==> src/rtl/fan_ctrl.sv <==
// fan_ctrl: closed-loop fan PWM duty sequencer.
//   Runs a full-duty spin-up kick, then regulates the duty command toward a
//   target tach period once per update interval. Detects stalls, retries
//   spin-up, and latches a fail-safe FAULT state.
// Ports:
//   clk, rst            - clock, synchronous active-high reset
//   tsc_1ppms           - one-cycle pulse every 1 ms
//   enable              - level, 0 forces OFF
//   auto_en             - 1 closed loop, 0 manual duty
//   manual_pct[7:0]     - manual duty command
//   target_uspr[19:0]   - target tach period (us)
//   hyst_us[15:0]       - regulation dead band (us)
//   fan_uspr[19:0]      - measured tach period (us), saturating
//   fan_pct[7:0]        - registered duty command
//   fan_state[1:0]      - 0 OFF, 1 SPINUP, 2 RUN, 3 FAULT
//   fan_fault           - high while in FAULT
module fan_ctrl #(
  parameter int unsigned SPINUP_MS = 2000,
  parameter int unsigned UPDATE_MS = 100,
  parameter int unsigned STEP      = 4,
  parameter logic [7:0]  MIN_PCT   = 8'h30,
  parameter logic [19:0] STALL_US  = 20'd200000,
  parameter int unsigned STALL_CNT = 5,
  parameter int unsigned RETRIES   = 3
) (
  input  logic        clk,
  input  logic        rst,
  input  logic        tsc_1ppms,
  input  logic        enable,
  input  logic        auto_en,
  input  logic [7:0]  manual_pct,
  input  logic [19:0] target_uspr,
  input  logic [15:0] hyst_us,
  input  logic [19:0] fan_uspr,
  output logic [7:0]  fan_pct,
  output logic [1:0]  fan_state,
  output logic        fan_fault
);

  localparam int unsigned CNT_W   = 16;
  localparam int unsigned STALL_W = 4;
  localparam int unsigned RETRY_W = 3;
  localparam int unsigned ARITH_W = 21;

  localparam logic [CNT_W-1:0]   SPIN_LOAD = CNT_W'(SPINUP_MS);
  localparam logic [CNT_W-1:0]   UPD_LAST  = CNT_W'(UPDATE_MS - 1);
  localparam logic [7:0]         STEP_V    = 8'(STEP);
  localparam logic [STALL_W-1:0] STALL_TGT = STALL_W'(STALL_CNT);
  localparam logic [RETRY_W-1:0] RETRY_TGT = RETRY_W'(RETRIES);

  typedef enum logic [1:0] {
    ST_OFF    = 2'd0,
    ST_SPINUP = 2'd1,
    ST_RUN    = 2'd2,
    ST_FAULT  = 2'd3
  } state_t;

  state_t               r_state;
  logic [7:0]           r_pct;
  logic                 r_fault;
  logic [CNT_W-1:0]     r_spin_cnt;
  logic [CNT_W-1:0]     r_upd_cnt;
  logic [STALL_W-1:0]   r_stall_cnt;
  logic [RETRY_W-1:0]   r_retry_cnt;

  // Regulation window, 21-bit so target + hyst cannot wrap
  logic [ARITH_W-1:0]   w_hi_bound;
  logic [ARITH_W-1:0]   w_lo_bound;
  logic                 w_lo_valid;
  logic                 w_too_slow;
  logic                 w_too_fast;
  logic [8:0]           w_sum;
  logic [8:0]           w_dn_floor;
  logic [7:0]           w_pct_up;
  logic [7:0]           w_pct_dn;
  logic [7:0]           w_manual;
  logic                 w_upd_evt;
  logic                 w_stalled;
  logic [STALL_W-1:0]   w_stall_next;
  logic [RETRY_W-1:0]   w_retry_next;

  assign w_hi_bound   = ARITH_W'(target_uspr) + ARITH_W'(hyst_us);
  assign w_lo_valid   = (target_uspr >= 20'(hyst_us));
  assign w_lo_bound   = ARITH_W'(target_uspr) - ARITH_W'(hyst_us);
  assign w_too_slow   = (ARITH_W'(fan_uspr) > w_hi_bound);
  // Lower bound only meaningful when hyst does not exceed target
  assign w_too_fast   = w_lo_valid && (ARITH_W'(fan_uspr) < w_lo_bound);

  // Duty step up saturates at 255; step down compares before subtracting
  assign w_sum        = 9'(r_pct) + 9'(STEP_V);
  assign w_pct_up     = w_sum[8] ? 8'hFF : w_sum[7:0];
  assign w_dn_floor   = 9'(MIN_PCT) + 9'(STEP_V);
  assign w_pct_dn     = (9'(r_pct) >= w_dn_floor) ? (r_pct - STEP_V) : MIN_PCT;

  assign w_manual     = (manual_pct < MIN_PCT) ? MIN_PCT : manual_pct;
  assign w_upd_evt    = tsc_1ppms && (r_upd_cnt == UPD_LAST);
  assign w_stalled    = (fan_uspr >= STALL_US);
  assign w_stall_next = r_stall_cnt + STALL_W'(1);
  assign w_retry_next = r_retry_cnt + RETRY_W'(1);

  // Sequencer: state, duty, fault flag and all interval counters
  always_ff @(posedge clk) begin
    if (rst) begin
      r_state     <= ST_OFF;
      r_pct       <= 8'h00;
      r_fault     <= 1'b0;
      r_spin_cnt  <= '0;
      r_upd_cnt   <= '0;
      r_stall_cnt <= '0;
      r_retry_cnt <= '0;
    end else if (!enable) begin
      // Disable wins over any tick in the same cycle
      r_state     <= ST_OFF;
      r_pct       <= 8'h00;
      r_fault     <= 1'b0;
      r_spin_cnt  <= '0;
      r_upd_cnt   <= '0;
      r_stall_cnt <= '0;
      r_retry_cnt <= '0;
    end else begin
      case (r_state)
        ST_OFF: begin
          r_state     <= ST_SPINUP;
          r_pct       <= 8'hFF;
          r_fault     <= 1'b0;
          r_spin_cnt  <= SPIN_LOAD;
          r_upd_cnt   <= '0;
          r_stall_cnt <= '0;
          r_retry_cnt <= '0;
        end

        ST_SPINUP: begin
          r_pct <= 8'hFF;
          if (tsc_1ppms) begin
            if (r_spin_cnt <= CNT_W'(1)) begin
              r_state     <= ST_RUN;
              r_spin_cnt  <= '0;
              r_upd_cnt   <= '0;
              r_stall_cnt <= '0;
              r_pct       <= auto_en ? 8'hFF : w_manual;
            end else begin
              r_spin_cnt <= r_spin_cnt - CNT_W'(1);
            end
          end
        end

        ST_RUN: begin
          // Manual duty tracks the input every cycle; auto holds between updates
          if (!auto_en) begin
            r_pct <= w_manual;
          end
          if (tsc_1ppms) begin
            if (w_upd_evt) begin
              r_upd_cnt <= '0;
              if (auto_en) begin
                if (w_too_slow) begin
                  r_pct <= w_pct_up;
                end else if (w_too_fast) begin
                  r_pct <= w_pct_dn;
                end
              end
              if (w_stalled) begin
                if (w_stall_next == STALL_TGT) begin
                  r_stall_cnt <= '0;
                  r_retry_cnt <= w_retry_next;
                  r_pct       <= 8'hFF;
                  if (w_retry_next == RETRY_TGT) begin
                    r_state <= ST_FAULT;
                    r_fault <= 1'b1;
                  end else begin
                    r_state    <= ST_SPINUP;
                    r_spin_cnt <= SPIN_LOAD;
                  end
                end else begin
                  r_stall_cnt <= w_stall_next;
                end
              end else begin
                // A healthy sample forgives earlier retries
                r_stall_cnt <= '0;
                r_retry_cnt <= '0;
              end
            end else begin
              r_upd_cnt <= r_upd_cnt + CNT_W'(1);
            end
          end
        end

        ST_FAULT: begin
          // Fail-safe full cooling until disabled or reset
          r_pct   <= 8'hFF;
          r_fault <= 1'b1;
        end

        default: begin
          r_state <= ST_OFF;
          r_pct   <= 8'h00;
          r_fault <= 1'b0;
        end
      endcase
    end
  end

  assign fan_pct   = r_pct;
  assign fan_state = r_state;
  assign fan_fault = r_fault;

endmodule

==> config.mk <==
export PLATFORM = ihp-sg13g2
export DESIGN_NAME = fan_ctrl
export DESIGN_NICKNAME = d
export VERILOG_FILES = /design/src/rtl/fan_ctrl.sv
export SDC_FILE = /design/constraint.sdc
export NUM_CORES = 1
export LEC_CHECK = 0
export BUFFER_PORTS_ARGS = -buffer_cell sg13g2_buf_4
export CAP_MARGIN = 20
export CORE_UTILIZATION = 38
export DETAILED_ROUTE_END_ITERATION = 16
export PLACE_DENSITY = 0.62
export REMOVE_ABC_BUFFERS = 1
export SLEW_MARGIN = 20
export SYNTH_ARGS = -nofsm -noshare
export SYNTH_HDL_FRONTEND = slang
export SYNTH_SLANG_ARGS = --single-unit
==> constraint.sdc <==
create_clock -name clk -period 2.4 [get_ports clk]
set_input_delay 0 -clock clk [delete_from_list [all_inputs] [get_ports clk]]
set_output_delay 0 -clock clk [all_outputs]
set_load 0.005 [all_outputs]
==> results of run 1 <==
placed cells by master (no fill, tap or decap), types with 40 or more instances in the layout:
master	synthesis	final
buf_1	51	169
o21ai_1	121	121
nor2_1	117	116
nand2_1	92	91
buf_4	13	82
a21oi_1	69	65
inv_1	52	58
dfrbpq_1	50	50
tiehi	1	50
nand2b_1	47	46
xnor2_1	45	45
nor3_1	43	40
stage by stage:
stage,hold WS (ns),setup TNS [ns],util (%),cells
2_1_floorplan,0.110,-0.875,-,995
3_3_place_gp,0.195,-0.700,45.2,1251
3_5_place_dp,0.193,-1.02,45.2,1251
4_1_cts,0.00179,0,46.0,1266
5_1_grt,0.00322,-0.811,47.1,1282
6_report,0.0127,0,47.1,1282
layer usage:
layer / GRT usage [%] / vias to the layer above / routed length, um
Metal1: - / 4071 / -
Metal2: 18.8 / 3338 / 13800
Metal3: 13.6 / 147 / 12800
Metal4: 0.0779 / 2 / 756
Metal5: 0 / - / 10
report_power, final:
part,internal (uW),switching (uW)
combinational,469,556
sequential,1160,18.1
clock,284,216
total,1910,790
what timing repair did:
action                                 CTS  global route
gates resized for setup                  1            30
setup buffers                            0            16
setup endpoints to repair                2             8
endpoints found under the hold margin    0             0
pin swaps                                5            47
path summary, 6_finish.rpt:
| path | slack, ns | to |
|---|---|---|
| min | 0.01 | fan_pct[1] |
| max | 0.03 | fan_pct[6] |
| max reg2reg | 0.32 | r_upd_cnt[15] |
| min reg2reg | 0.28 | r_spin_cnt[15] |
flip-flops by register name, summed over array words and instances, names as in the netlist:
register,flops
r_spin_cnt,16
r_upd_cnt,16
fan_pct,8
r_stall_cnt,4
r_retry_cnt,3
fan_state,2
fan_fault,1
kinds of logic after synthesis:
group / synth area share [%]
AOI/OAI and AO/OA: 23.4
other: 0.0603
buffers and inverters: 9.99
xor gates and xnor gates: 7.96
and+or+nand+nor: 36.4
muxes: 1.81
DFF: 20.3
Yosys cell counts (19+ instances only):
| cell type | n |
|---|---|
| o21ai_1 | 121 |
| nor2_1 | 117 |
| nand2_1 | 92 |
| a21oi_1 | 69 |
| inv_1 | 52 |
| buf_1 | 51 |
| dfrbpq_1 | 50 |
| nand2b_1 | 47 |
| xnor2_1 | 45 |
| nor3_1 | 43 |
| a221oi_1 | 36 |
| nand3_1 | 33 |
| and2_1 | 31 |
| nor2b_1 | 25 |
| a21o_1 | 24 |
| a22oi_1 | 22 |
| xor2_1 | 21 |
| nor4_1 | 20 |
| nand4_1 | 19 |
layout make-up:
| type | count | area, um2 | area share [%] |
|---|---|---|---|
| clock buffers | 9 | 212 | 1.46 |
| clock inverters | 6 | 32.7 | 0.224 |
| inverters | 53 | 290 | 1.99 |
| multi-input cells | 842 | 8490 | 58.3 |
| flip-flops and latches | 50 | 2450 | 16.8 |
| tie cells | 50 | 363 | 2.49 |
| repair buffers | 272 | 2720 | 18.7 |
critical path: cells and delay by family:
family,cells,cell delay (ns)
muxes,2,0.32
buffers and inverters,6,0.60
AOI/OAI and AO/OA,6,0.63
and+or+nand+nor,7,0.88
==> results.json, run 1 <==
{
  "first_iter_violations": 410,
  "power.density_nw_per_um2": 186,
  "design_area_um2": 14600,
  "core_um2": 30900,
  "path_max_fanout": 8,
  "leakage_uw": 1.07,
  "dieWidth_um": 213,
  "worstPathArrival_ns": 2.43,
  "netlist-cell-type-count": 39,
  "path_clk_slew_ns": 0.03,
  "cts.sinks": 50,
  "placed_area_um2": 14000,
  "slew_violations": 0,
  "fin_nets": 1347,
  "routed_wl_um": 27300,
  "ys_top_cells_by_area": "dfrbpq_1 (20%), o21ai_1 (9.1%), nor2_1 (7.1%)",
  "hold_start": "manual_pct[1]",
  "diodes": 0,
  "ios": 80,
  "whs_path_depth": 3,
  "area_growth_pct": 20.9,
  "critical_path_class": "in2reg",
  "die-area_um2": 45400,
  "ys.flop_type": "dfrbpq_1",
  "grt_pass1_vias": 7576,
  "drv_fanout": 0,
  "power_uw": 2700,
  "vias": 7558,
  "cts_hold_buf": 0,
  "syn_area_per_cell_um2": 11.7,
  "dr.pass1.iters": 5,
  "fmax_ghz": 0.423,
  "worst_slack_ns": 0.0343,
  "ys_seq_area_share_pct": 20.3,
  "tapCellCount": 0,
  "initial_core_util_pct": 39.0,
  "h-tree-depth": 3,
  "antenna_left": 0,
  "n_fill_cell": 1995,
  "finalCritPeriodShare_pct": 98.6,
  "wl_per_cell_um": 21.3,
  "reg2reg_from": "r_spin_cnt[1]",
  "chipHeight_um": 213,
  "yosys_register_bits": 50,
  "place_ws_ns": -0.211,
  "startpoint": "target_uspr[4]",
  "yosysWarnings": 1,
  "setup_viol": 0,
  "worstPathCellList": "buf_4 > buf_4 > nor2b_1 > and3_1 > buf_1 > nor3_2 > nand3_1 > buf_1 > o21ai_1 > mux2_1 > nor2_1 > or4_1 > nor4_2 > a221oi_1 > a21o_1 > a221oi_1 > buf_4 > buf_1 > mux2_1 > a22oi_1 > o21ai_1",
  "slew-limit-headroom_pct": 84.7,
  "status": "finished clean",
  "max-cap-violations": 0,
  "end_kind": "flop",
  "track_usage_pct": 7.99,
  "grt_pass1_wl_um": 44300,
  "antenna_found_initial": 0,
  "netlist_instances": 1033,
  "r2r_cells": 12,
  "worstPathRequired_ns": 2.46,
  "drive_gt1_share_pct": 11.2,
  "numCtsBuffers": 9,
  "clock_path_buffers": 2,
  "yosys.area.top_type": "dfrbpq_1",
  "num_rows": 46,
  "cp_slowest_cell": "or4_1",
  "grt.overflow.total": 0,
  "hpwl_um": 23100,
  "cp-start-kind": "input pin",
  "cp_slowest_stage_delay_ns": 0.28,
  "holdCritPathClass": "in2reg",
  "hold_viol": 0,
  "syn_area_um2": 12000,
  "cts_tree": "built",
  "routed_via_density": 5.90,
  "fin_crit_ns": 2.37,
  "yosysTopAreaCellShare_pct": 20.3,
  "portBuffers": 79,
  "vdd_drop_max_mv": 4.11,
  "ctsRootBufferMaster": "buf_8",
  "routabilityCongestion": 0.520,
  "skew_ns": 0.00577,
  "grt_max_degree": 9,
  "clk_latency_ns": 0.18,
  "rsz0062_at_grt": "yes",
  "worst_slew_pin_slew_ns": 0.384,
  "post-route-drc-count": 0
}
Power figures use the tool's default switching activity.
==> run 2: changes to the inputs <==
--- a/config.mk
+++ b/config.mk
@@ -9,7 +9,7 @@
 export CAP_MARGIN = 20
 export CORE_UTILIZATION = 38
 export DETAILED_ROUTE_END_ITERATION = 16
-export PLACE_DENSITY = 0.62
+export PLACE_DENSITY = 0.6
 export REMOVE_ABC_BUFFERS = 1
 export SLEW_MARGIN = 20
 export SYNTH_ARGS = -nofsm -noshare
==> constraint.sdc (replaced) <==
create_clock -name clk -period 2.7 [get_ports clk]
set_input_delay 0 -clock clk [delete_from_list [all_inputs] [get_ports clk]]
set_output_delay 0 -clock clk [all_outputs]
set_load 0.005 [all_outputs]
==> run 2 against run 1 <==
Effect of this change: first-iteration DRC count rose by 0.49%; utilization fell by 4.1 points; worst setup slack improved by 0.19 ns; die area did not move; register-to-register slack improved by 0.12 ns; routed wire length fell by 3.3%; worst hold slack improved by 0.0036 ns; flip-flop and latch count did not move; sequential power fell by 11%; largest power group unchanged.
==> results.json, run 2 (synthesized netlist as in run 1, its figures left out) <==
{
  "status": "finished clean",
  "p_switching_uw": 665,
  "cts.sinks": 50,
  "slew-limit-headroom_pct": 85.0,
  "drive_gt1_share_pct": 9.54,
  "cp-start-kind": "input pin",
  "r2r_cells": 12,
  "swShare_pct": 29.1,
  "grt_max_degree": 9,
  "tapCellCount": 0,
  "skew_ns": 0.00305,
  "h-tree-depth": 3,
  "path_max_fanout": 8,
  "finalSetupTns_ns": 0,
  "initial_core_util_pct": 39.0,
  "reg2reg_to": "r_upd_cnt[15]",
  "reg2reg_from": "r_spin_cnt[2]",
  "worstPathRequired_ns": 2.76,
  "p_int_uw": 1620,
  "routed_wl_um": 26500,
  "placedCellCount": 1126,
  "track_usage_pct": 7.72,
  "grt.overflow.total": 0,
  "hpwl_um": 22000,
  "place_ws_ns": 0.0522,
  "chipHeight_um": 213,
  "ctsRootBufferMaster": "buf_8",
  "critical_path_class": "in2reg",
  "drt-metal2-wl_um": 13300,
  "r2r_slack_ns": 0.44,
  "wl_per_cell_um": 23.2,
  "post-route-drc-count": 0,
  "ios": 80,
  "max-cap-violations": 0,
  "routed.top_layer": "Metal4",
  "whs_ns": 0.0163,
  "wl_metal4_um": 378,
  "clock_path_buffers": 2,
  "fin_crit_ns": 2.48,
  "rsz0062_at_grt": "no",
  "diodes": 0,
  "whs_endpoint": "fan_pct[1]",
  "clk_latency_ns": 0.17,
  "fin_cells": 1142,
  "vias": 7084,
  "dr.pass1.iters": 5,
  "end_kind": "flop",
  "leakage_uw": 1.14,
  "worstPathArrival_ns": 2.54,
  "holdCritPathClass": "in2reg",
  "numCtsBuffers": 9,
  "regArea_um2": 2450,
  "multi_input_area_um2": 8390,
  "routed_via_density": 6.20,
  "wl_metal3_um": 12800,
  "core_um2": 30900,
  "grt_pass1_wl_um": 42600,
  "pwr-share-seq_pct": 45.7,
  "worst_slew_pin_slew_ns": 0.377,
  "path_clk_slew_ns": 0.03,
  "comb_power_share_pct": 35.0,
  "portBuffers": 79,
  "hold_start": "manual_pct[1]",
  "routabilityCongestion": 0.531,
  "num_rows": 46,
  "slew_violations": 0,
  "setup_viol": 0,
  "antenna_found_initial": 0,
  "antenna_left": 0,
  "hold_viol": 0,
  "drv_fanout": 0,
  "vdd_drop_max_mv": 2.66,
  "whs_path_depth": 3,
  "fin_nets": 1207,
  "n_fill_cell": 2038,
  "area_growth_pct": 10.3,
  "grt_pass1_vias": 7139,
  "worst_slack_ns": 0.222,
  "final_common_cell": "o21ai_1",
  "cts_hold_buf": 0,
  "fmax_ghz": 0.403,
  "die-area_um2": 45400,
  "power.density_nw_per_um2": 172,
  "final_cell_mix": "o21ai_1 (121), nor2_1 (117), nand2_1 (92), buf_4 (80), a21oi_1 (69)",
  "first_iter_violations": 412,
  "dieWidth_um": 213,
  "finalCritPeriodShare_pct": 91.8,
  "cts_tree": "built",
  "clkPwrFrac_pct": 19.3
}
## run 2: worst max-delay path by stage
stage | to | startpoint | slack (ns) | depth (start not counted)
floorplan | fan_pct[4] | hyst_us[1] | 0.10 | 15
global route | fan_pct[4] | hyst_us[12] | 0.0007 | 16
detailed placement | fan_pct[4] | hyst_us[0] | 0.05 | 17
finish | fan_pct[4] | hyst_us[0] | 0.22 | 17
CTS | fan_pct[4] | hyst_us[0] | 0.24 | 17
global placement | fan_pct[4] | hyst_us[0] | 0.09 | 17
## run 2: cell type report
cell class | count | share of cell area (%)
clock buffers | 9 | 1.60
clock inverters | 6 | 0.246
inverters | 53 | 2.19
multi-input cells | 842 | 63.2
flip-flops and latches | 50 | 18.4
tie cells | 50 | 2.73
repair buffers | 132 | 11.6
## run 2: worst max-delay path, stage by stage
cell and delay, ns:
buf_4 0.08, nor2b_2 0.14, a21o_1 0.15, a21oi_1 0.12, o21ai_1 0.27, nand4_1 0.16
a21o_1 0.15, and3_1 0.09, or4_1 0.24, nor4_1 0.17, a221oi_1 0.07, a21o_1 0.14
a221oi_1 0.12, buf_2 0.17, mux2_1 0.18, nor4_1 0.15, or3_1 0.13
## run 2: metal layers
metal,vias to the layer above,GRT usage (%)
Metal1,3784,-
Metal2,3227,17.8
Metal3,73,13.5
Metal4,0,0
Metal5,-,0
## run 2: power by group through the flow
| stage | logic [uW] | registers (uW) | clock network [uW] |
|---|---|---|---|
| after floorplan | 519 | 1050 | 0 |
| after global placement | 782 | 1050 | 0 |
| after detailed placement | 789 | 1050 | 0 |
| after CTS | 792 | 1040 | 455 |
| after global routing | 890 | 1050 | 479 |
| final | 798 | 1040 | 441 |
## run 2: what timing repair did
| item | in CTS | in global routing |
|---|---|---|
| gates resized for setup | 0 | 1 |
| endpoints found under the setup margin | 0 | 3 |
| setup buffers | 0 | 1 |
| hold endpoints to repair | 0 | 0 |
## run 2: metrics by stage
stage          cell area [um2]  utilization [%]  total power, uW
6_report                 13300             43.0             2280
5_1_grt                  13300             43.0             2410
4_1_cts                  13300             43.0             2290
3_5_place_dp             13000             42.2             1840
3_3_place_gp             13000             42.2             1840
2_1_floorplan            11500                -             1570
==> run 3: changes to the inputs <==
--- a/config.mk
+++ b/config.mk
@@ -9,7 +9,7 @@
 export CAP_MARGIN = 20
 export CORE_UTILIZATION = 38
 export DETAILED_ROUTE_END_ITERATION = 16
-export PLACE_DENSITY = 0.6
+export PLACE_DENSITY = 0.62
 export REMOVE_ABC_BUFFERS = 1
 export SLEW_MARGIN = 20
 export SYNTH_ARGS = -nofsm -noshare
==> constraint.sdc (replaced) <==
create_clock -name clk -period 2.09 [get_ports clk]
set_input_delay 0 -clock clk [delete_from_list [all_inputs] [get_ports clk]]
set_output_delay 0 -clock clk [all_outputs]
set_load 0.005 [all_outputs]
==> run 3 against run 2 <==
Effect of this change: utilization is 7.6 points higher; the run now ends with setup timing unresolved; critical endpoint unchanged; largest cell class unchanged; total power rose by 40%; cell count is 23% higher; flip-flop and latch count did not move; count of clock-buffer cells in the layout stayed put.
==> results.json, run 3 (synthesized netlist as in run 1, its figures left out) <==
{
  "antenna_found_initial": 0,
  "cp_slowest_cell": "or4_1",
  "cp_slowest_stage_delay_ns": 0.25,
  "path_delay_family": "compound AO/OA/AOI/OAI gates",
  "holdCritPathClass": "in2reg",
  "worst_path_most_repeated_cell": "a221oi_1",
  "path_max_fanout": 7,
  "worst_slew_pin_slew_ns": 0.351,
  "drv_fanout": 0,
  "num_rows": 46,
  "cts_tree": "built",
  "worstPathRequired_ns": 2.15,
  "final_util_pct": 50.6,
  "reg2reg_to": "r_upd_cnt[15]",
  "skew_ns": 0.00543,
  "grt.overflow.total": 0,
  "first_iter_violations": 511,
  "diodes": 0,
  "portBuffers": 79,
  "max-cap-violations": 0,
  "ctsRootBufferMaster": "buf_8",
  "n_fill_cell": 1947,
  "whs_endpoint": "fan_pct[1]",
  "hpwl_um": 23500,
  "cts.sinks": 50,
  "wl_per_cell_um": 20.3,
  "power_uw": 3200,
  "slew_violations": 0,
  "worst_slack_ns": -0.287,
  "track_usage_pct": 8.27,
  "die-area_um2": 45400,
  "routed_via_density": 5.70,
  "vias": 8003,
  "final_common_cell": "buf_1",
  "worstPathCellList": "buf_16 > nor2b_2 > a21o_1 > o21ai_1 > nor3_2 > o21ai_1 > a221oi_1 > buf_2 > nor2_1 > or4_1 > buf_1 > nor2_1 > a221oi_1 > a21o_1 > a221oi_1 > buf_2 > buf_1 > mux2_1 > nor4_2 > or3_1",
  "r2r_slack_ns": 0.14,
  "h-tree-depth": 3,
  "whs_path_depth": 3,
  "failed_checks": "setup timing",
  "rsz0062_at_grt": "yes",
  "post-route-drc-count": 0,
  "grt_max_degree": 9,
  "dr.pass1.iters": 5,
  "r2r_cells": 12,
  "chipHeight_um": 213,
  "clock_path_buffers": 2,
  "ios": 80,
  "routed_wl_um": 28400,
  "critical_path_buf_inv_count": 5,
  "worstPathArrival_ns": 2.44,
  "power.density_nw_per_um2": 205,
  "vdd_drop_max_mv": 3.26,
  "slew-limit-headroom_pct": 86.0,
  "end_kind": "flop",
  "hold_viol": 0,
  "path_clk_slew_ns": 0.03,
  "clk_latency_ns": 0.18,
  "cp-start-kind": "input pin",
  "final_cell_mix": "buf_1 (278), o21ai_1 (121), nor2_1 (117), nand2_1 (90), buf_4 (78)",
  "critical_path_class": "in2reg",
  "fin_crit_ns": 2.38,
  "area_growth_pct": 29.7,
  "design_area_um2": 15600,
  "setup_viol": 8,
  "core_um2": 30900,
  "fmax_ghz": 0.421,
  "place_ws_ns": -0.485,
  "finalCritPeriodShare_pct": 114,
  "reg2reg_from": "r_spin_cnt[1]",
  "fin_nets": 1469,
  "numCtsBuffers": 9,
  "grt_pass1_wl_um": 45800,
  "status": "finished with violations",
  "hold_start": "manual_pct[1]",
  "grt_pass1_vias": 7942,
  "initial_core_util_pct": 39.0,
  "tapCellCount": 0,
  "drive_gt1_share_pct": 12.0,
  "placed_area_um2": 14700,
  "antenna_left": 0,
  "leakage_uw": 1.01,
  "dieWidth_um": 213,
  "routabilityCongestion": 0.531
}
## run 3: area by class of cell
| class | instances | area [um2] | share of cell area (%) |
|---|---|---|---|
| multi-input combinational | 842 | 8580 | 54.9 |
| timing repair buffer | 394 | 3690 | 23.6 |
| sequential | 50 | 2450 | 15.7 |
| tie | 50 | 363 | 2.32 |
| inverter | 53 | 290 | 1.86 |
| clock buffer | 9 | 212 | 1.36 |
| clock inverter | 6 | 32.7 | 0.209 |
## run 3: worst max-delay path by stage
| stage | from | end | slack (ns) | depth (start not counted) |
|---|---|---|---|---|
| 6_report | hyst_us[0] | fan_pct[4] | -0.29 | 20 |
| 5_1_grt | hyst_us[0] | fan_pct[1] | -0.45 | 22 |
| 4_1_cts | hyst_us[0] | fan_pct[2] | -0.25 | 19 |
| 3_5_place_dp | hyst_us[0] | fan_pct[4] | -0.48 | 18 |
| 3_3_place_gp | hyst_us[0] | fan_pct[4] | -0.43 | 18 |
| 2_1_floorplan | hyst_us[1] | fan_pct[4] | -0.51 | 15 |
## run 3: per-layer routing
layer	vias to the layer above	global-route usage, %	routed length (um)	share of wire [%]
Metal5	-	0	14	0.049
Metal4	2	0.175	920	3.2
Metal3	181	14.3	13300	47
Metal2	3499	19.1	14200	50
Metal1	4321	-	-	-
## run 3: what timing repair did
item,in CTS,in global routing
resized for setup,20,35
pin swaps,26,45
setup buffers,18,16
endpoints found under the hold margin,0,1
endpoints found under the setup margin,8,17
hold buffers,0,1
## run 3: power by group
group	switching, uW	total (uW)	internal (uW)
clock network	242	569	326
logic	672	1280	606
registers	21.0	1350	1330
total	935	3200	2260
## run 3: worst reg2reg max path: stages, from the launching register on
cell and delay [ns]:
dfrbpq_1 0.19, nor4_1 0.19, and4_1 0.22, nand2_1 0.08, a21oi_1 0.11, a21oi_1 0.08
nor4_2 0.15, and3_1 0.17, and2_1 0.12, and3_1 0.18, nand4_1 0.15, xor2_1 0.12
nor2_1 0.06
## run 3: stage by stage
stage,TNS [ns],hold slack [ns],instances
2_1_floorplan,-3.39,0.110,995
3_3_place_gp,-3.05,0.197,1356
3_5_place_dp,-3.34,0.196,1356
4_1_cts,-1.56,0.00436,1389
5_1_grt,-3.38,0.000576,1404
6_report,-1.91,0.0117,1404
